**src/rtl/frag_base_serializer.sv**
```systemverilog
// rtl/frag_base_serializer.sv - fragment to base serializer feeding the proj_top base stream
module frag_base_serializer #(
    parameter int BASE_LEN = 2,
    parameter int FRAG_LEN = 32,
    parameter int CNT_W    = 16
) (
    input  logic                clk,
    input  logic                rst_n,
    input  logic [FRAG_LEN-1:0] in_fragment,
    input  logic                in_valid,
    output logic                in_ready,
    input  logic                in_wait,
    output logic [BASE_LEN-1:0] out_data,
    output logic                out_valid,
    output logic                busy,
    output logic [CNT_W-1:0]    frag_sent
);

    localparam int NB    = FRAG_LEN / BASE_LEN;
    localparam int IDX_W = (NB > 1) ? $clog2(NB) : 1;
    localparam logic [IDX_W-1:0] LAST_IDX = IDX_W'(NB - 1);

    typedef enum logic {
        IDLE,
        SEND
    } state_t;

    state_t              state;
    logic [FRAG_LEN-1:0] shreg;
    logic [FRAG_LEN-1:0] hold;
    logic                hold_v;
    logic [IDX_W-1:0]    idx;

    logic                accept;
    logic                consume;
    logic                last_base;
    logic [FRAG_LEN-1:0] shifted;

    // Most-significant base of a fragment is the one transmitted first.
    function automatic logic [BASE_LEN-1:0] top_base(input logic [FRAG_LEN-1:0] f);
        return f[FRAG_LEN-1 -: BASE_LEN];
    endfunction

    // Handshake decode from registered state only; in_wait never reaches in_ready.
    assign in_ready  = !hold_v;
    assign busy      = (state == SEND) || hold_v;
    assign accept    = in_valid && in_ready;
    assign consume   = out_valid && !in_wait;
    assign last_base = (idx == LAST_IDX);
    assign shifted   = shreg << BASE_LEN;

    // Serializer FSM: shift register, holding register, base index and counter.
    always_ff @(posedge clk or negedge rst_n) begin
        if (!rst_n) begin
            state     <= IDLE;
            shreg     <= '0;
            hold      <= '0;
            hold_v    <= 1'b0;
            idx       <= '0;
            out_valid <= 1'b0;
            out_data  <= '0;
            frag_sent <= '0;
        end else begin
            case (state)
                IDLE: begin
                    if (accept) begin
                        shreg     <= in_fragment;
                        out_data  <= top_base(in_fragment);
                        idx       <= '0;
                        out_valid <= 1'b1;
                        state     <= SEND;
                    end
                end

                SEND: begin
                    if (consume && last_base) begin
                        frag_sent <= frag_sent + CNT_W'(1);
                        if (hold_v) begin
                            // Queued fragment moves straight into the shifter: no bubble.
                            shreg    <= hold;
                            out_data <= top_base(hold);
                            idx      <= '0;
                            if (accept) begin
                                hold <= in_fragment;
                            end else begin
                                hold_v <= 1'b0;
                            end
                        end else if (accept) begin
                            // Fragment arriving exactly at the handoff bypasses hold.
                            shreg    <= in_fragment;
                            out_data <= top_base(in_fragment);
                            idx      <= '0;
                        end else begin
                            out_valid <= 1'b0;
                            out_data  <= '0;
                            state     <= IDLE;
                        end
                    end else begin
                        if (consume) begin
                            shreg    <= shifted;
                            out_data <= top_base(shifted);
                            idx      <= idx + IDX_W'(1);
                        end
                        if (accept) begin
                            hold   <= in_fragment;
                            hold_v <= 1'b1;
                        end
                    end
                end

                default: begin
                    state     <= IDLE;
                    out_valid <= 1'b0;
                    out_data  <= '0;
                end
            endcase
        end
    end

endmodule

```
**config.mk**
```make
export PLATFORM = asap7
export DESIGN_NAME = frag_base_serializer
export DESIGN_NICKNAME = d
export VERILOG_FILES = /design/src/rtl/frag_base_serializer.sv
export SDC_FILE = /design/constraint.sdc
export NUM_CORES = 1
export LEC_CHECK = 0
export BUFFER_PORTS_ARGS = -buffer_cell BUFx4_ASAP7_75t_R
export CELL_PAD_IN_SITES_DETAIL_PLACEMENT = 1
export CELL_PAD_IN_SITES_GLOBAL_PLACEMENT = 2
export CORE_MARGIN = 3
export CORE_UTILIZATION = 40
export CORNER = TC
export CTS_CLUSTER_DIAMETER = 15
export DETAILED_ROUTE_END_ITERATION = 7
export GPL_ROUTABILITY_DRIVEN = 0
export PLACE_DENSITY = 0.79
export SYNTH_ARGS = -nofsm -noshare
export SYNTH_HDL_FRONTEND = slang
export SYNTH_SLANG_ARGS = --single-unit
```
**constraint.sdc**
```tcl
# times in ps, capacitances in fF
create_clock -name clk -period 360 [get_ports clk]
set_input_delay 18 -clock clk [delete_from_list [all_inputs] [get_ports clk]]
set_output_delay 18 -clock clk [all_outputs]
set_load 2 [all_outputs]
```
**asap7_excerpts/config.mk**
```make
# From asap7/config.mk (excerpt)
# A value set with ?= is a default, which the design's own settings replace.
export DONT_USE_CELLS          = *x1p*_ASAP7* *xp*_ASAP7*
export DONT_USE_CELLS          += SDF* ICG*
export PLACE_DENSITY ?= 0.60
export MIN_ROUTING_LAYER       ?= M2
export MIN_CLK_ROUTING_LAYER   ?= M4
export MAX_ROUTING_LAYER       ?= M7
```
**asap7_excerpts/tech.lef**
```lef
# From asap7/lef/asap7_tech_1x_201209.lef (excerpt)
LAYER M2
  TYPE ROUTING ;
  DIRECTION HORIZONTAL ;
  WIDTH 0.018 ;
  PITCH 0.045 0.036 ;
END M2
LAYER M3
  TYPE ROUTING ;
  DIRECTION VERTICAL ;
  PITCH 0.036 ;
  WIDTH 0.018 ;
END M3
LAYER M4
  TYPE ROUTING ;
  DIRECTION HORIZONTAL ;
  PITCH 0.048 ;
  WIDTH 0.024 ;
END M4
LAYER M5
  TYPE ROUTING ;
  DIRECTION VERTICAL ;
  PITCH 0.048 ;
  WIDTH 0.024 ;
END M5
LAYER M6
  TYPE ROUTING ;
  DIRECTION HORIZONTAL ;
  PITCH 0.064 ;
  WIDTH 0.032 ;
END M6
LAYER M7
  TYPE ROUTING ;
  DIRECTION VERTICAL ;
  PITCH 0.064 ;
  WIDTH 0.032 ;
  TYPE ROUTING ;
  DIRECTION VERTICAL ;
END M7
# From asap7/lef/asap7sc7p5t_28_R_1x_220121a.lef (excerpt)
SITE asap7sc7p5t
  CLASS CORE ;
  SIZE 0.054 BY 0.270 ;
END asap7sc7p5t
```
**asap7_excerpts/setRC.tcl**
```tcl
# From asap7/setRC.tcl (excerpt)
# Resistance in kohm and capacitance in fF, per um of wire. Final timing uses extracted values instead.
set_layer_rc -layer M2 -resistance 4.62311E-02 -capacitance 1.84542E-01
set_layer_rc -layer M3 -resistance 3.63251E-02 -capacitance 1.53955E-01
set_layer_rc -layer M4 -resistance 2.03083E-02 -capacitance 1.89434E-01
set_layer_rc -layer M5 -resistance 1.93005E-02 -capacitance 1.71593E-01
set_layer_rc -layer M6 -resistance 1.18619E-02 -capacitance 1.76146E-01
set_layer_rc -layer M7 -resistance 1.25311E-02 -capacitance 1.47030E-01
set_wire_rc -signal -resistance 3.23151E-02 -capacitance 1.73323E-01
set_wire_rc -clock -resistance 5.13971E-02 -capacitance 1.44549E-01
```
**asap7_excerpts/cells.lib**
```liberty
/* An excerpt, not the whole library; the values are those that the flow read. It holds, for a
   selection of cell families, the type with the most instances after synthesis (run 1). Some cells
   of the worst setup path after synthesis (run 1) are included. Some of that path's arcs have their
   delay table, with only the index points near the path's slews and loads. Where several tables fit
   an arc's edges, the slowest sets its delay; tables that set no delay on this path are left out.
   Units and nominal conditions, the same in each file, are given once. Everything else is left out.
   */
/* asap7/lib/NLDM/asap7sc7p5t_AO_RVT_TT_nldm_211120.lib.gz */
library (asap7sc7p5t_AO_RVT_TT_nldm_211120) {
  delay_model : table_lookup;
  capacitive_load_unit (1,ff);
  leakage_power_unit : "1pW";
  time_unit : "1ps";
  voltage_unit : "1V";
  input_threshold_pct_fall : 50;
  input_threshold_pct_rise : 50;
  nom_temperature : 25;
  nom_voltage : 0.7;
  output_threshold_pct_fall : 50;
  output_threshold_pct_rise : 50;
  slew_lower_threshold_pct_fall : 10;
  slew_lower_threshold_pct_rise : 10;
  slew_upper_threshold_pct_fall : 90;
  slew_upper_threshold_pct_rise : 90;
  operating_conditions (PVT_0P7V_25C) {
    process : 1;
    temperature : 25;
    voltage : 0.7;
  }
  cell (AO21x1_ASAP7_75t_R) {
    area : 0.08748;
    leakage_power () {
      value : 121.333;
    }
    pin (Y) {
      direction : output;
      function : "(A1 * A2) + (B)";
    }
    pin (A1) {
      direction : input;
      capacitance : 0.556025;
      rise_capacitance : 0.556025;
      fall_capacitance : 0.547479;
    }
    pin (A2) {
      direction : input;
      capacitance : 0.57002;
      rise_capacitance : 0.57002;
      fall_capacitance : 0.56961;
    }
    pin (B) {
      direction : input;
      capacitance : 0.570737;
      rise_capacitance : 0.56451;
      fall_capacitance : 0.570737;
    }
  }
}
/* asap7/lib/NLDM/asap7sc7p5t_INVBUF_RVT_TT_nldm_220122.lib.gz */
library (asap7sc7p5t_INVBUF_RVT_TT_nldm_211120) {
  lu_table_template (delay_template_7x7_x1) {
    variable_1 : input_net_transition;
    variable_2 : total_output_net_capacitance;
  }
  cell (BUFx3_ASAP7_75t_R) {
    area : 0.08748;
    pin (Y) {
      direction : output;
      function : "A";
      timing () {
        related_pin : "A";
        timing_sense : positive_unate;
        timing_type : combinational;
        cell_fall (delay_template_7x7_x1) {
          index_1 ("10, 20, 40");
          index_2 ("2.88, 5.76");
          values ( \
            "20.5664, 24.3236", \
            "24.2364, 27.9728", \
            "30.5576, 34.4179" \
          );
        }
      }
    }
    pin (A) {
      direction : input;
      capacitance : 0.62959;
      rise_capacitance : 0.62959;
      fall_capacitance : 0.629566;
    }
  }
  cell (INVx1_ASAP7_75t_R) {
    area : 0.04374;
    leakage_power () {
      value : 51.1588;
    }
    pin (Y) {
      direction : output;
      function : "!A";
    }
    pin (A) {
      direction : input;
      capacitance : 0.619928;
      rise_capacitance : 0.619928;
      fall_capacitance : 0.619647;
    }
  }
}
/* asap7/lib/NLDM/asap7sc7p5t_SEQ_RVT_TT_nldm_220123.lib */
library (asap7sc7p5t_SEQ_RVT_TT_nldm_220123) {
  lu_table_template (delay_template_7x7) {
    variable_1 : input_net_transition;
    variable_2 : total_output_net_capacitance;
  }
  cell (DFFASRHQNx1_ASAP7_75t_R) {
    area : 0.37908;
    leakage_power () {
      value : 288.555;
    }
    pin (QN) {
      direction : output;
      function : "IQN";
      timing () {
        related_pin : "CLK";
        timing_sense : non_unate;
        timing_type : rising_edge;
        cell_fall (delay_template_7x7) {
          index_1 ("5, 10, 20");
          index_2 ("1.44, 2.88, 5.76");
          values ( \
            "58.133, 67.2161, 80.6453", \
            "59.8579, 68.9454, 82.3745", \
            "63.2169, 72.3062, 85.7377" \
          );
        }
      }
    }
    pin (CLK) {
      direction : input;
      capacitance : 0.462899;
      rise_capacitance : 0.462899;
      fall_capacitance : 0.461096;
    }
    pin (D) {
      direction : input;
      capacitance : 0.561679;
      rise_capacitance : 0.561679;
      fall_capacitance : 0.558755;
    }
    pin (RESETN) {
      direction : input;
      capacitance : 0.73979;
      rise_capacitance : 0.73979;
      fall_capacitance : 0.737324;
    }
    pin (SETN) {
      direction : input;
      capacitance : 1.07945;
      rise_capacitance : 1.07724;
      fall_capacitance : 1.07945;
    }
    ff (IQN,IQNN) {
      clear : "!SETN";
      clocked_on : "CLK";
      next_state : "!D";
      preset : "!RESETN";
    }
  }
}
/* asap7/lib/NLDM/asap7sc7p5t_SIMPLE_RVT_TT_nldm_211120.lib.gz */
library (asap7sc7p5t_SIMPLE_RVT_TT_nldm_211120) {
  lu_table_template (delay_template_7x7_x1) {
    variable_1 : input_net_transition;
    variable_2 : total_output_net_capacitance;
  }
  cell (NAND2x1_ASAP7_75t_R) {
    area : 0.08748;
    leakage_power () {
      value : 91.2355;
    }
    pin (Y) {
      direction : output;
      function : "(!A) + (!B)";
    }
    pin (A) {
      direction : input;
      capacitance : 0.990183;
      rise_capacitance : 0.990183;
      fall_capacitance : 0.953971;
    }
    pin (B) {
      direction : input;
      capacitance : 0.990331;
      rise_capacitance : 0.988843;
      fall_capacitance : 0.990331;
    }
  }
  cell (NOR2x1_ASAP7_75t_R) {
    area : 0.08748;
    leakage_power () {
      value : 82.0628;
    }
    pin (Y) {
      direction : output;
      function : "(!A * !B)";
    }
    pin (A) {
      direction : input;
      capacitance : 1.00136;
      rise_capacitance : 0.963743;
      fall_capacitance : 1.00136;
    }
    pin (B) {
      direction : input;
      capacitance : 1.01718;
      rise_capacitance : 1.01718;
      fall_capacitance : 1.01471;
    }
  }
  cell (OR3x2_ASAP7_75t_R) {
    area : 0.10206;
    pin (Y) {
      direction : output;
      function : "(A) + (B) + (C)";
      timing () {
        related_pin : "C";
        timing_sense : positive_unate;
        timing_type : combinational;
        cell_fall (delay_template_7x7_x1) {
          index_1 ("10, 20, 40, 80");
          index_2 ("2.88, 5.76");
          values ( \
            "40.3225, 46.9183", \
            "42.3487, 48.9779", \
            "46.2295, 52.843", \
            "52.4161, 59.243" \
          );
        }
      }
    }
    pin (A) {
      direction : input;
      capacitance : 0.59146;
      rise_capacitance : 0.59146;
      fall_capacitance : 0.590717;
    }
    pin (B) {
      direction : input;
      capacitance : 0.551112;
      rise_capacitance : 0.539741;
      fall_capacitance : 0.551112;
    }
    pin (C) {
      direction : input;
      capacitance : 0.58047;
      rise_capacitance : 0.568895;
      fall_capacitance : 0.58047;
    }
  }
  cell (OR4x1_ASAP7_75t_R) {
    area : 0.10206;
    pin (Y) {
      direction : output;
      function : "(A) + (B) + (C) + (D)";
      timing () {
        related_pin : "A";
        timing_sense : positive_unate;
        timing_type : combinational;
        cell_fall (delay_template_7x7_x1) {
          index_1 ("40, 80");
          index_2 ("0.72, 1.44");
          values ( \
            "40.6072, 44.657", \
            "49.3428, 53.5045" \
          );
        }
      }
    }
    pin (A) {
      direction : input;
      capacitance : 0.596175;
      rise_capacitance : 0.596175;
      fall_capacitance : 0.592498;
    }
    pin (B) {
      direction : input;
      capacitance : 0.551855;
      rise_capacitance : 0.541074;
      fall_capacitance : 0.551855;
    }
    pin (C) {
      direction : input;
      capacitance : 0.547777;
      rise_capacitance : 0.537029;
      fall_capacitance : 0.547777;
    }
    pin (D) {
      direction : input;
      capacitance : 0.567232;
      rise_capacitance : 0.554792;
      fall_capacitance : 0.567232;
    }
  }
  cell (XNOR2x1_ASAP7_75t_R) {
    area : 0.17496;
    pin (Y) {
      direction : output;
      function : "(A * B) + (!A * !B)";
      timing () {
        related_pin : "B";
        timing_sense : negative_unate;
        timing_type : combinational;
        when : "!A";
        cell_rise (delay_template_7x7_x1) {
          index_1 ("20, 40");
          index_2 ("0.72, 1.44");
          values ( \
            "13.9732, 17.0987", \
            "17.5456, 21.2578" \
          );
        }
      }
    }
    pin (A) {
      direction : input;
      capacitance : 1.51956;
      rise_capacitance : 1.48636;
      fall_capacitance : 1.51956;
    }
    pin (B) {
      direction : input;
      capacitance : 1.51635;
      rise_capacitance : 1.50544;
      fall_capacitance : 1.51635;
    }
  }
}
```
Word level (Yosys, flattened, before mapping)
Index checks and enable logic that the tools add are counted.

word-level totals
  flip-flop bits (word level) = 89
  logic and storage cells = 60

cells by class
  reduce and logical (&&, ||, !) cells = 12
  equality and inequality tests = 7
  mux-type cells = 30
  bitwise operators = 1
  add/subtract/negate cells = 2

operators with widths
  kind                                                   number
  2-to-1 mux 32 bit                                      7
  case mux 32 bit (2 select lines)                       1
  adder 16 x 1 -> 16 bit, second input constant          1
  2-to-1 mux 4 bit                                       4
  2-to-1 mux 2 bit                                       5
  2-to-1 mux 1 bit                                       9
  inequality test 2 bit, second input constant           4
  case mux 4 bit (2 select lines)                        1
  AND reduction 2 bit                                    4
  adder 4 x 1 -> 4 bit, second input constant            1
  equality test 4 bit, second input constant             1
  case mux 1 bit (2 select lines)                        2
  case mux 2 bit (2 select lines)                        1
  AND reduction 4 bit                                    1
  logical AND 1 bit                                      3
  inequality test 3 x 1 -> 1 bit, second input constant  1
  zero test 1 bit                                        2
  inequality test 2 x 1 -> 1 bit, second input constant  1
  nonzero test 2 bit                                     1
  logical OR 1 bit                                       1
  NOT 1 bit                                              1

Longest topological paths before layout
Gate-level depths: netlist (run 1).

  depth after elaboration = 6
  mapped depth = 9
  mapped depth without buffers = 5

Worst setup path after synthesis (run 1)
Ideal clock, no wire load.

  path type = register -> register
  start point = register idx[0]
  end point = register frag_sent[12]
  data required time = 333.5 ps
  stages on the path, launching flop included = 7
  library setup time = 26.5 ps
  period minus slack after synthesis = 330.1 ps
  data arrival time = 303.6 ps
  buffers on the path = 1
  setup slack = 29.9 ps
  path through = DFFASRHQNx1 -> OR4x1 -> BUFx3 -> OR5x1 -> OR3x2 -> OR4x1 -> XNOR2x1

on the way
  word-level cells in the longest chain between the ends = 3

RTL lines
  item                                  RTL line  text
  from (decl)                           32        logic [IDX_W-1:0] idx;
  from (signal assigned)                102       idx <= idx + IDX_W'(1);
  equality test 4 bit                   49        assign last_base = (idx == LAST_IDX);
  logical AND 1 bit                     76        if (consume && last_base) begin
  AND reduction 2 bit (no source line)  -
  to (signal assigned)                  77        frag_sent <= frag_sent + CNT_W'(1);
  to (decl)                             16        output logic [CNT_W-1:0] frag_sent

No other way between the ends.
A chain may end at the register's enable or synchronous reset.

Worst setup path in the final report (run 1)
  start point = register frag_sent[3]
  end point = register frag_sent[12]

on the way
  word-level cells in the longest chain between the ends = 1

RTL lines
  item                    RTL line
  adder 16 x 1 -> 16 bit  77

No other way between the ends.

Use of the excerpt's cells after synthesis (run 1)
instances and area
  library cell      number  area (um^2)
  DFFASRHQNx1       87      32.980
  AO21x1            78      6.823
  NAND2x1           56      4.899
  INVx1             54      2.362
  NOR2x1            45      3.937
  OR4x1             8       0.816
  XNOR2x1           4       0.700
  BUFx3             4       0.350
  OR3x2             1       0.102
  other types (17)  187     21.126
  total             524     74.096

Slew, load and delay along the worst setup path after synthesis (run 1)
Ideal clock, no wire load.

start of the path
  path type = register -> register
  launch clock arrival = 0.0 ps

arc by arc
  library cell  timing arc  transitions  input slew (ps)  output load (fF)  arc delay (ps)
  DFFASRHQNx1   CLK->QN     rise->fall   0.0              4.40              72.6
  OR4x1         A->Y        fall->fall   47.8             0.63              41.8
  BUFx3         A->Y        fall->fall   13.9             4.65              24.3
  OR5x1         C->Y        fall->fall   15.1             2.90              57.1
  OR3x2         C->Y        fall->fall   31.8             4.98              49.5
  OR4x1         D->Y        fall->fall   26.7             1.52              45.1
  XNOR2x1       B->Y        fall->rise   20.0             0.56              13.3

end of the path
  data arrival time = 303.6 ps
  data required time = 333.5 ps
  setup slack = 29.9 ps

==> results of run 1 <==
==> stage by stage <==
| stage | hold WS [ps] | cell area, um2 | power [mW] | setup slack (ps) | utilization [%] |
|---|---|---|---|---|---|
| after floorplan | -3.16 | 77.9 | 0.959 | 29.9 | - |
| after global placement | 51.3 | 85.1 | 1.05 | 38.1 | 47.5 |
| after detailed placement | 52.0 | 85.1 | 1.06 | 30.7 | 47.5 |
| after CTS | 0.155 | 91.7 | 1.25 | 30.2 | 51.1 |
| after global routing | 0.482 | 91.8 | 1.29 | 24.7 | 51.2 |
| final | 3.88 | 91.8 | 1.25 | 31.7 | 51.2 |
==> layout make-up <==
cell class,count,share of cell area (%)
Sequential cell,87,35.9
Timing Repair Buffer,140,13.4
Clock buffer,14,1.84
Inverter,54,2.57
Tap cell,98,3.11
Multi-Input combinational cell,341,38.8
Tie cell,87,4.14
Clock inverter,2,0.159
==> layer usage <==
layer  global-route usage, %  vias up  share of wire [%]
M1                         -     2133                  -
M6                         0        0                  0
M2                      12.6     3299                 38
M3                      11.8      246                 49
M7                         0        -                  0
M4                      1.71       51                8.1
M5                      1.99        0                4.0
==> placed cells by master (no fill, tap or decap), types with 3 or more instances in the layout <==
cell type    netlist  final
OAI21x1            7      7
BUFx6f             0      4
AO222x2           28     28
XNOR2x1            4      4
OA211x2           30     30
OA21x2             3      3
DFFASRHQNx1       87     87
NAND2x1           56     56
NOR2x1            45     45
BUFx8              0      4
AOI21x1           28     28
BUFx2             37     68
XNOR2x2            8      8
OR4x1              8      8
BUFx3              4     13
AND3x1            18     18
OR2x2              4      4
BUFx4              0     65
AO21x1            78     78
AND2x2             6      6
INVx1             54     54
OR3x1              9      9
TIEHIx1            1     87
==> worst max-delay path, stage by stage, from the launching register on <==
cell and delay (ps):
DFFASRHQNx1 76, OR5x1 58, OR5x1 62, OR3x2 52
OR4x1 46, XNOR2x1 14
==> power by group <==
group          internal [mW]  switching (mW)  leakage (nW)  total, mW
clock                 0.0870          0.0974          2.25      0.184
sequential             0.444           0.111          14.9      0.555
combinational          0.280           0.230          47.0      0.510
==> flip-flops by register name, summed over array words and instances, names as in the netlist <==
signal / flops
out_data: 2
state: 1
idx: 4
hold_v: 1
frag_sent: 16
out_valid: 1
hold: 32
shreg: 30
==> synth_stat cells <==
master       number
NOR2x1           45
XNOR2x1           4
OA211x2          30
OR3x1             9
AO221x1           2
AO21x1           78
OR4x1             8
OAI21x1           7
NAND2x1          56
OA22x2            1
AND3x1           18
AND2x2            6
OAI22x1           1
DFFASRHQNx1      87
OR5x1             2
XNOR2x2           8
INVx1            54
OR3x2             1
AOI21x1          28
BUFx3             4
BUFx2            37
AO222x2          28
AO22x1            2
TIEHIx1           1
OA21x2            3
OR2x2             4
==> what timing repair did <==
action | in CTS | in global routing
setup buffers | 0 | 0
hold buffers | 65 | 2
hold endpoints to repair | 74 | 2
resized for setup | 0 | 0
==> how the worst max path moves through the flow <==
| stage | to | depth (start not counted) | slack [ps] |
|---|---|---|---|
| 3_3_place_gp | frag_sent[15]$_DFFE_PN0P_ | 5 | 38 |
| 3_5_place_dp | frag_sent[12]$_DFFE_PN0P_ | 5 | 31 |
| 6_report | frag_sent[12]$_DFFE_PN0P_ | 5 | 32 |
| 2_1_floorplan | frag_sent[12]$_DFFE_PN0P_ | 6 | 30 |
| 4_1_cts | frag_sent[12]$_DFFE_PN0P_ | 5 | 30 |
| 5_1_grt | frag_sent[12]$_DFFE_PN0P_ | 5 | 25 |
==> cells by family (layout without fill, tap and decap cells) <==
family	Yosys count	in the layout
xor gates and xnor gates	12	12
DFF	87	87
and+or+nand+nor	149	149
AOI/OAI and AO/OA	180	180
other	1	87
buffers and inverters	95	210
==> metrics.cfg, run 1 <==
[run_status]
status=finished clean

[logic_synthesis]
yosysSeqAreaShare_pct=44.5
synth-adder-area-share_pct=0
synth_comb_area_leader=compound AO/OA/AOI/OAI gates
ys_warn_count=1
yosysTopAreaCell=DFFASRHQNx1
avgSynthCellArea_um2=0.141
synth_top_cell_area_share_pct=44.5
synthTopCellsByArea=DFFASRHQNx1, AO21x1, AO222x2
synth-xor-area-share_pct=2.68
netlist_area_um2=74.1
ys_ff_latch=87
synthCells=524
yosys.area_share.simple_pct=17.8
synth-compound-area-share_pct=27.6
yosysUniqueCellTypes=26

[clock_tree]
clk_pin_slew_ps=25
cts-buffers-inserted=9
htree_levels=3
cts_tree=done
ctsLongestPathBuffers=2
insertion_delay_ps=65
cts-root-buf=BUFx4
cts.sinks=87

[run]
cap_violations=0

[min_path]
min_path_type=input pin to register
whs_endpoint=shreg[0]$_DFFE_PN0P_
holdPathStages=3
hold_start=in_fragment[0]

[detailed_routing]
antenna_left=0
dr_wl_m4_um=151
wire_per_inst_um=2.25
wl_m3_um=914
drt-m2-wl_um=712
dr.pass1.iters=4
drt_iter0_drc=192
dr_total_vias=5729
wl_um=1850
drc=0
avgViaCountPerCell=6.96

[floorplanning]
core_area_um2=179
boundaryPins=57
start_util_pct=41.3
die_width_um=19.6
die_h_um=19.6
die-area_um2=385
rows=49

[timing]
finalCriticalPeriod_ps=328
setup_viol=0
min_period_over_period_pct=91.2
fin_setup_tns_ps=0
clock.fmax_mhz=3050
skew_ps=4.03
worst_slew_pin_slew_ps=229
grt_setup_unrepaired=false
finalHoldViolCount=0
slew_headroom_pct=28.4
finalMaxSlewViolations=0

[critical_path]
required_ps=406
r2r-end=frag_sent[12]$_DFFE_PN0P_
r2r-start=frag_sent[3]$_DFFE_PN0P_
crit_type=register to register
arrival_ps=375
reg2reg_slack_ps=32
path_max_fanout=7
start_kind=register
crit_start=frag_sent[3]$_DFFE_PN0P_
r2r_cells=5
cp-end-kind=register

[final_layout]
nFillCells=1247
multiInputGateArea_um2=35.7
seqCellArea_um2=33.0
syn_to_final_growth_pct=23.9
drive_gt1_share_pct=32.7
insertedDiodeCount=0
stdcell_count=823
fin_nets=756

[global_route]
grt_pass1_vias=5584
grt_util_all_layers_pct=5.78
overflow=0
grt_pass1_wl_um=2910
grt_max_degree=88

[placement]
dpl.cell_count=740
port_buffers=56
dp_hpwl_um=1240

[power_and_ir_drop]
vdd_drop_max_mv=3.46
cellPowerDensity_mw_per_mm2=13600
p_leak_nw=64.2

(Power assumes the default switching activity.)
==> inputs of run 2 (changes only) <==
--- a/config.mk
+++ b/config.mk
@@ -5,6 +5,7 @@
 export SDC_FILE = /design/constraint.sdc
 export NUM_CORES = 1
 export LEC_CHECK = 0
+export ABC_AREA = 1
 export BUFFER_PORTS_ARGS = -buffer_cell BUFx4_ASAP7_75t_R
 export CELL_PAD_IN_SITES_DETAIL_PLACEMENT = 1
 export CELL_PAD_IN_SITES_GLOBAL_PLACEMENT = 2
==> metrics.cfg, run 2 <==
[clock_tree]
htree_levels=3  ; unchanged
cts_setup_buffers=0  ; unchanged
clk_pin_slew_ps=30  ; was 25 ps
ctsLongestPathBuffers=2  ; unchanged
cts_tree=done  ; unchanged
cts-buffers-inserted=9  ; unchanged
cts.sinks=87  ; unchanged
insertion_delay_ps=67  ; was 65 ps
cts-root-buf=BUFx4  ; unchanged

[final_layout]
multiInputGateArea_um2=40.6  ; was 35.7 um2
final_area_um2=97.0  ; was 91.8 um2
drive_gt1_share_pct=25.3  ; was 32.7%
fin_util_pct=50.2  ; was 51.2%
syn_to_final_growth_pct=22.6  ; was 23.9%
largest_register_ffs=32  ; unchanged
insertedDiodeCount=0  ; unchanged
reg.largest.list=hold: 32 flops, shreg: 30 flops, frag_sent: 16 flops  ; unchanged
seqCellArea_um2=33.0  ; unchanged
mostFrequentLayoutCells=DFFASRHQNx1, TIEHIx1, AOI21x1  ; was DFFASRHQNx1, TIEHIx1, AO21x1
max_flop_register=hold  ; unchanged
stdcell_count=870  ; was 823
nFillCells=1308  ; was 1247
fin_nets=799  ; was 756

[critical_path]
r2r_cells=8  ; was 5
crit_type=register to register  ; unchanged
path_max_fanout=34  ; was 7
arrival_ps=372  ; was 375 ps
crit_start=idx[2]$_DFFE_PN0P_  ; was frag_sent[3]$_DFFE_PN0P_
r2r-end=idx[0]$_DFFE_PN0P_  ; was frag_sent[12]$_DFFE_PN0P_
cp-end-kind=register  ; unchanged
r2r-start=idx[2]$_DFFE_PN0P_  ; was frag_sent[3]$_DFFE_PN0P_
required_ps=409  ; was 406 ps
reg2reg_slack_ps=37  ; was 32 ps
start_kind=register  ; unchanged

[timing]
setup_viol=0  ; unchanged
final.setup.worst_slack_ps=36.6  ; was 31.7 ps
clock.fmax_mhz=3090  ; was 3050 MHz
finalHoldViolCount=0  ; unchanged
min_period_over_period_pct=89.8  ; was 91.2%
finalCriticalPeriod_ps=323  ; was 328 ps
finalMaxSlewViolations=0  ; unchanged
worst_slew_pin_slew_ps=245  ; was 229 ps
grt_setup_unrepaired=false  ; unchanged
slew_headroom_pct=23.4  ; was 28.4%
skew_ps=4.62  ; was 4.03 ps
fin_setup_tns_ps=0  ; unchanged

[power_and_ir_drop]
sw_frac_of_total_pct=33.9  ; was 35.1%
clockPowerShare_pct=30.3  ; was 14.8%
p_seq_share_pct=47.1  ; was 44.4%
p_sw_mw=0.218  ; was 0.438 mW
vdd_drop_max_mv=1.92  ; was 3.46 mV
comb_power_share_pct=22.6  ; was 40.8%
power.internal_mw=0.424  ; was 0.810 mW
p_leak_nw=79.3  ; was 64.2 nW
cellPowerDensity_mw_per_mm2=6610  ; was 13600 mW/mm2

[logic_synthesis]
yosysTopAreaCell=DFFASRHQNx1  ; unchanged
synth_common_cells=DFFASRHQNx1, AOI21x1, OAI21x1  ; was DFFASRHQNx1, AO21x1, NAND2x1
synth_top_cell_area_share_pct=41.7  ; was 44.5%
ys_warn_count=1  ; unchanged
yosysSeqAreaShare_pct=41.7  ; was 44.5%
synthCells=568  ; was 524
yosysUniqueCellTypes=23  ; was 26
avgSynthCellArea_um2=0.139  ; was 0.141 um2
synth-main-ff-cell=DFFASRHQNx1  ; unchanged
ys_ff_latch=87  ; unchanged
yosysMostFrequentCell=DFFASRHQNx1  ; unchanged
postSynth.asyncResetShare_pct=100  ; unchanged
synthTopCellsByArea=DFFASRHQNx1, AOI21x1, OAI21x1  ; was DFFASRHQNx1, AO21x1, AO222x2
netlist_area_um2=79.2  ; was 74.1 um2

[global_route]
grt_pass1_wl_um=2980  ; was 2910 um
grt_pass1_vias=5874  ; was 5584
grt_util_all_layers_pct=5.63  ; was 5.78%
overflow=0  ; unchanged
grt_max_degree=88  ; unchanged

[detailed_routing]
avgViaCountPerCell=6.72  ; was 6.96
antenna_left=0  ; unchanged
dr.pass1.iters=4  ; unchanged
dr_total_vias=5848  ; was 5729
wire_per_inst_um=2.14  ; was 2.25 um
drc=0  ; unchanged
wl_um=1860  ; was 1850 um
drt_iter0_drc=72  ; was 192

[placement]
pre_cts_ws_ps=35.9  ; was 30.7 ps
dpl_cell_area_um2=90.3  ; was 85.1 um2
dp_hpwl_um=1240  ; about the same
port_buffers=56  ; unchanged
dpl.cell_count=788  ; was 740

[floorplanning]
die-area_um2=403  ; was 385 um2
boundaryPins=57  ; unchanged
rows=51  ; was 49
die_h_um=20.1  ; was 19.6 um
die_width_um=20.1  ; was 19.6 um
start_util_pct=40.9  ; was 41.3%
core_area_um2=193  ; was 179 um2

[run]
cap_violations=0  ; unchanged

[run_status]
status=finished clean  ; unchanged

[min_path]
min_path_type=input pin to register  ; unchanged
hold_start=in_fragment[7]  ; was in_fragment[0]
holdPathStages=5  ; was 3
whs_endpoint=hold[7]$_DFFE_PN0P_  ; was shreg[0]$_DFFE_PN0P_

==> run 2: power by group through the flow <==
stage | Sequential [mW] | Combinational (mW) | Clock [mW]
after floorplan | 0.304 | 0.0995 | 0
after global placement | 0.309 | 0.132 | 0
after detailed placement | 0.309 | 0.134 | 0
after CTS | 0.302 | 0.146 | 0.199
after global routing | 0.305 | 0.154 | 0.207
final | 0.302 | 0.145 | 0.194
==> run 2: area by class of cell <==
cell class	instances	area share, %
clock inverters	3	0.270
flip-flops and latches	87	34.0
repair buffers	136	12.6
inverters	58	2.63
multi-input cells	384	41.8
clock buffers	13	1.73
well taps	102	3.07
tie cells	87	3.92
==> run 2: repair_timing <==
item,4_1_cts,5_1_grt
endpoints found under the hold margin,69,3
hold buffers,65,1
resized for setup,0,0
==> run 2: worst max-delay path by stage <==
stage / end / cells past startpoint
floorplan: hold[10]$_DFFE_PN0P_ / 7
global placement: idx[1]$_DFFE_PN0P_ / 8
detailed placement: idx[1]$_DFFE_PN0P_ / 8
CTS: idx[0]$_DFFE_PN0P_ / 8
global route: idx[0]$_DFFE_PN0P_ / 8
finish: idx[0]$_DFFE_PN0P_ / 8
==> run 2: critical path, cell delays in order, from the launching register on <==
cell and delay, ps:
DFFASRHQNx1 80, NOR2x1 26, NAND2x2 19, NOR2x2 14, BUFx6f 46, INVx1 42, NOR2x1 33, AOI21x1 21
AOI22x1 22
==> run 2: kinds of logic after synthesis <==
| group | synth area share, % |
|---|---|
| flops | 41.7 |
| compound gates | 32.8 |
| simple gates | 16.6 |
| other cells | 0.0552 |
| xor+xnor | 1.82 |
| buf+inv | 7.05 |
==> run 2: per-stage QoR <==
| stage | hold slack (ps) | power, mW |
|---|---|---|
| after floorplan | -3.16 | 0.404 |
| after global placement | 50.1 | 0.441 |
| after detailed placement | 50.8 | 0.443 |
| after CTS | 7.31 | 0.647 |
| after global routing | 4.78 | 0.666 |
| final | 9.20 | 0.641 |
==> run 2: layer usage <==
metal / global-route usage [%] / vias up / wire [um]
M3: 11.5 / 236 / 928
M1: - / 2213 / -
M5: 1.99 / 0 / 77
M7: 0 / - / 0
M6: 0 / 0 / 0
M2: 11.5 / 3354 / 688
M4: 2.37 / 45 / 164
==> inputs of run 3 (changes only) <==
--- a/config.mk
+++ b/config.mk
@@ -10,12 +10,13 @@
 export CELL_PAD_IN_SITES_DETAIL_PLACEMENT = 1
 export CELL_PAD_IN_SITES_GLOBAL_PLACEMENT = 2
 export CORE_MARGIN = 3
-export CORE_UTILIZATION = 40
+export CORE_UTILIZATION = 41
 export CORNER = TC
 export CTS_CLUSTER_DIAMETER = 15
 export DETAILED_ROUTE_END_ITERATION = 7
 export GPL_ROUTABILITY_DRIVEN = 0
-export PLACE_DENSITY = 0.79
+export PLACE_DENSITY = 0.81
 export SYNTH_ARGS = -nofsm -noshare
 export SYNTH_HDL_FRONTEND = slang
 export SYNTH_SLANG_ARGS = --single-unit
+export TNS_END_PERCENT = 30
==> metrics.cfg, run 3 (same netlist as run 2, synthesis figures left out) <==
[final_layout]
reg.largest.list=hold: 32 flops, shreg: 30 flops, frag_sent: 16 flops  ; unchanged
nFillCells=1337  ; was 1308
fin_nets=798  ; was 799
mostFrequentLayoutCells=DFFASRHQNx1, TIEHIx1, AOI21x1  ; unchanged
insertedDiodeCount=0  ; unchanged
drive_gt1_share_pct=25.0  ; was 25.3%
max_flop_register=hold  ; unchanged
seqCellArea_um2=33.0  ; unchanged
largest_register_ffs=32  ; unchanged
multiInputGateArea_um2=40.6  ; unchanged
final_area_um2=96.5  ; was 97.0 um2
syn_to_final_growth_pct=21.9  ; was 22.6%

[timing]
worst_slew_pin_slew_ps=250  ; was 245 ps
holdWs_ps=-6.76  ; was 9.20 ps
grt_setup_unrepaired=false  ; unchanged
skew_ps=3.74  ; was 4.62 ps
finalCriticalPeriod_ps=299  ; was 323 ps
finalHoldViolCount=7  ; was 0
slew_headroom_pct=21.8  ; was 23.4%
min_period_over_period_pct=83.2  ; was 89.8%
fin_setup_tns_ps=0  ; unchanged
finalMaxSlewViolations=0  ; unchanged
setup_viol=0  ; unchanged
clock.fmax_mhz=3340  ; was 3090 MHz

[floorplanning]
rows=50  ; was 51
die_width_um=19.9  ; was 20.1 um
start_util_pct=42.4  ; was 40.9%
die-area_um2=396  ; was 403 um2
boundaryPins=57  ; unchanged
core_area_um2=187  ; was 193 um2
die_h_um=19.9  ; was 20.1 um

[detailed_routing]
drt_iter0_drc=132  ; was 72
wl_um=1880  ; was 1860 um
dr_total_vias=5869  ; was 5848
antenna_left=0  ; unchanged
wire_per_inst_um=2.18  ; was 2.14 um
dr.pass1.iters=4  ; unchanged
drc=0  ; unchanged
avgViaCountPerCell=6.78  ; was 6.72

[placement]
dp_hpwl_um=1250  ; was 1240 um
dpl_cell_area_um2=90.2  ; was 90.3 um2
port_buffers=56  ; unchanged

[power_and_ir_drop]
p_leak_nw=78.4  ; was 79.3 nW
cellPowerDensity_mw_per_mm2=6460  ; was 6610 mW/mm2
vdd_drop_max_mv=2.13  ; was 1.92 mV

[clock_tree]
cts.sinks=87  ; unchanged
ctsLongestPathBuffers=2  ; unchanged
clk_pin_slew_ps=26  ; was 30 ps
cts-buffers-inserted=9  ; unchanged
htree_levels=3  ; unchanged
cts_tree=done  ; unchanged
cts-root-buf=BUFx4  ; unchanged
insertion_delay_ps=65  ; was 67 ps
post_cts_resized=0  ; unchanged

[critical_path]
r2r_cells=7  ; was 8
r2r-start=idx[0]$_DFFE_PN0P_  ; was idx[2]$_DFFE_PN0P_
cp-end-kind=register  ; unchanged
r2r-end=frag_sent[14]$_DFFE_PN0P_  ; was idx[0]$_DFFE_PN0P_
crit_start=idx[0]$_DFFE_PN0P_  ; was idx[2]$_DFFE_PN0P_
start_kind=register  ; unchanged
required_ps=409  ; about the same
crit_type=register to register  ; unchanged
arrival_ps=348  ; was 372 ps
reg2reg_slack_ps=61  ; was 37 ps
path_max_fanout=8  ; was 34

[run_status]
violations=hold timing
status=complete, but fails checks  ; was finished clean

[global_route]
grt_max_degree=88  ; unchanged
grt_pass1_vias=5885  ; was 5874
grt_util_all_layers_pct=5.81  ; was 5.63%
overflow=0  ; unchanged
grt_pass1_wl_um=2960  ; was 2980 um

[run]
cap_violations=0  ; unchanged

[min_path]
min_path_type=input pin to asynchronous set/reset pin  ; was input pin to register

[run 3: cell count changes in the layout (fill, tap and decap cells not counted)]
cell / before / now
BUFx2: 66 / 67
INVx5: 1 / 0
BUFx6f: 6 / 7
INVx4: 1 / 0
INVx3: 1 / 0
BUFx10: 3 / 1
[run 3: worst max-delay path by stage]
stage          cells past startpoint                         to  slack, ps
2_1_floorplan                      7       hold[10]$_DFFE_PN0P_         69
3_3_place_gp                       6       hold[15]$_DFFE_PN0P_         70
3_5_place_dp                       7   frag_sent[8]$_DFFE_PN0P_         63
4_1_cts                            7  frag_sent[14]$_DFFE_PN0P_         59
5_1_grt                            7  frag_sent[14]$_DFFE_PN0P_         46
6_report                           7  frag_sent[14]$_DFFE_PN0P_         61
[run 3: metrics by stage]
step / hold WS, ps / util [%] / worst slack (ps) / total power [mW] / cells
2_1_floorplan: -3.16 / - / 69.3 / 0.404 / 654
3_3_place_gp: 49.9 / 48.3 / 69.9 / 0.441 / 786
3_5_place_dp: 50.6 / 48.3 / 62.9 / 0.444 / 786
4_1_cts: 8.46 / 51.7 / 59.2 / 0.628 / 865
5_1_grt: 3.04 / 51.7 / 46.2 / 0.645 / 865
6_report: -6.76 / 51.7 / 60.6 / 0.623 / 865
[run 3: worst max-delay path, stage by stage (launching register included)]
cell and delay [ps]:
DFFASRHQNx1 82, NOR2x2 25, NAND2x2 27, NOR2x2 32, INVx2 32, NOR2x1 36
NAND2x1 20, XOR2x2 24
[run 3: routing by layer]
metal | track usage (%) | up-vias | routed length (um)
M7 | 0 | - | 0
M6 | 0 | 0 | 0
M5 | 1.77 | 0 | 63
M4 | 2.49 | 38 | 170
M3 | 11.5 | 222 | 905
M2 | 12.5 | 3400 | 743
M1 | - | 2209 | -
[run 3: area by class of cell]
type | instances | share of cell area (%)
tie cells | 87 | 3.94
multi-input cells | 384 | 42.0
inverters | 58 | 2.64
flip-flops and latches | 87 | 34.2
clock buffers | 14 | 1.68
repair buffers | 135 | 12.5
well taps | 100 | 3.02
[run 3: power by group]
| group | internal (mW) | switching, mW | total (mW) |
|---|---|---|---|
| clock network | 0.0807 | 0.0948 | 0.176 |
| logic | 0.0655 | 0.0801 | 0.146 |
| registers | 0.267 | 0.0348 | 0.302 |
[run 3: timing repair]
action,CTS,global route
hold endpoints to repair,56,0
hold buffers,65,0
setup buffers,0,0
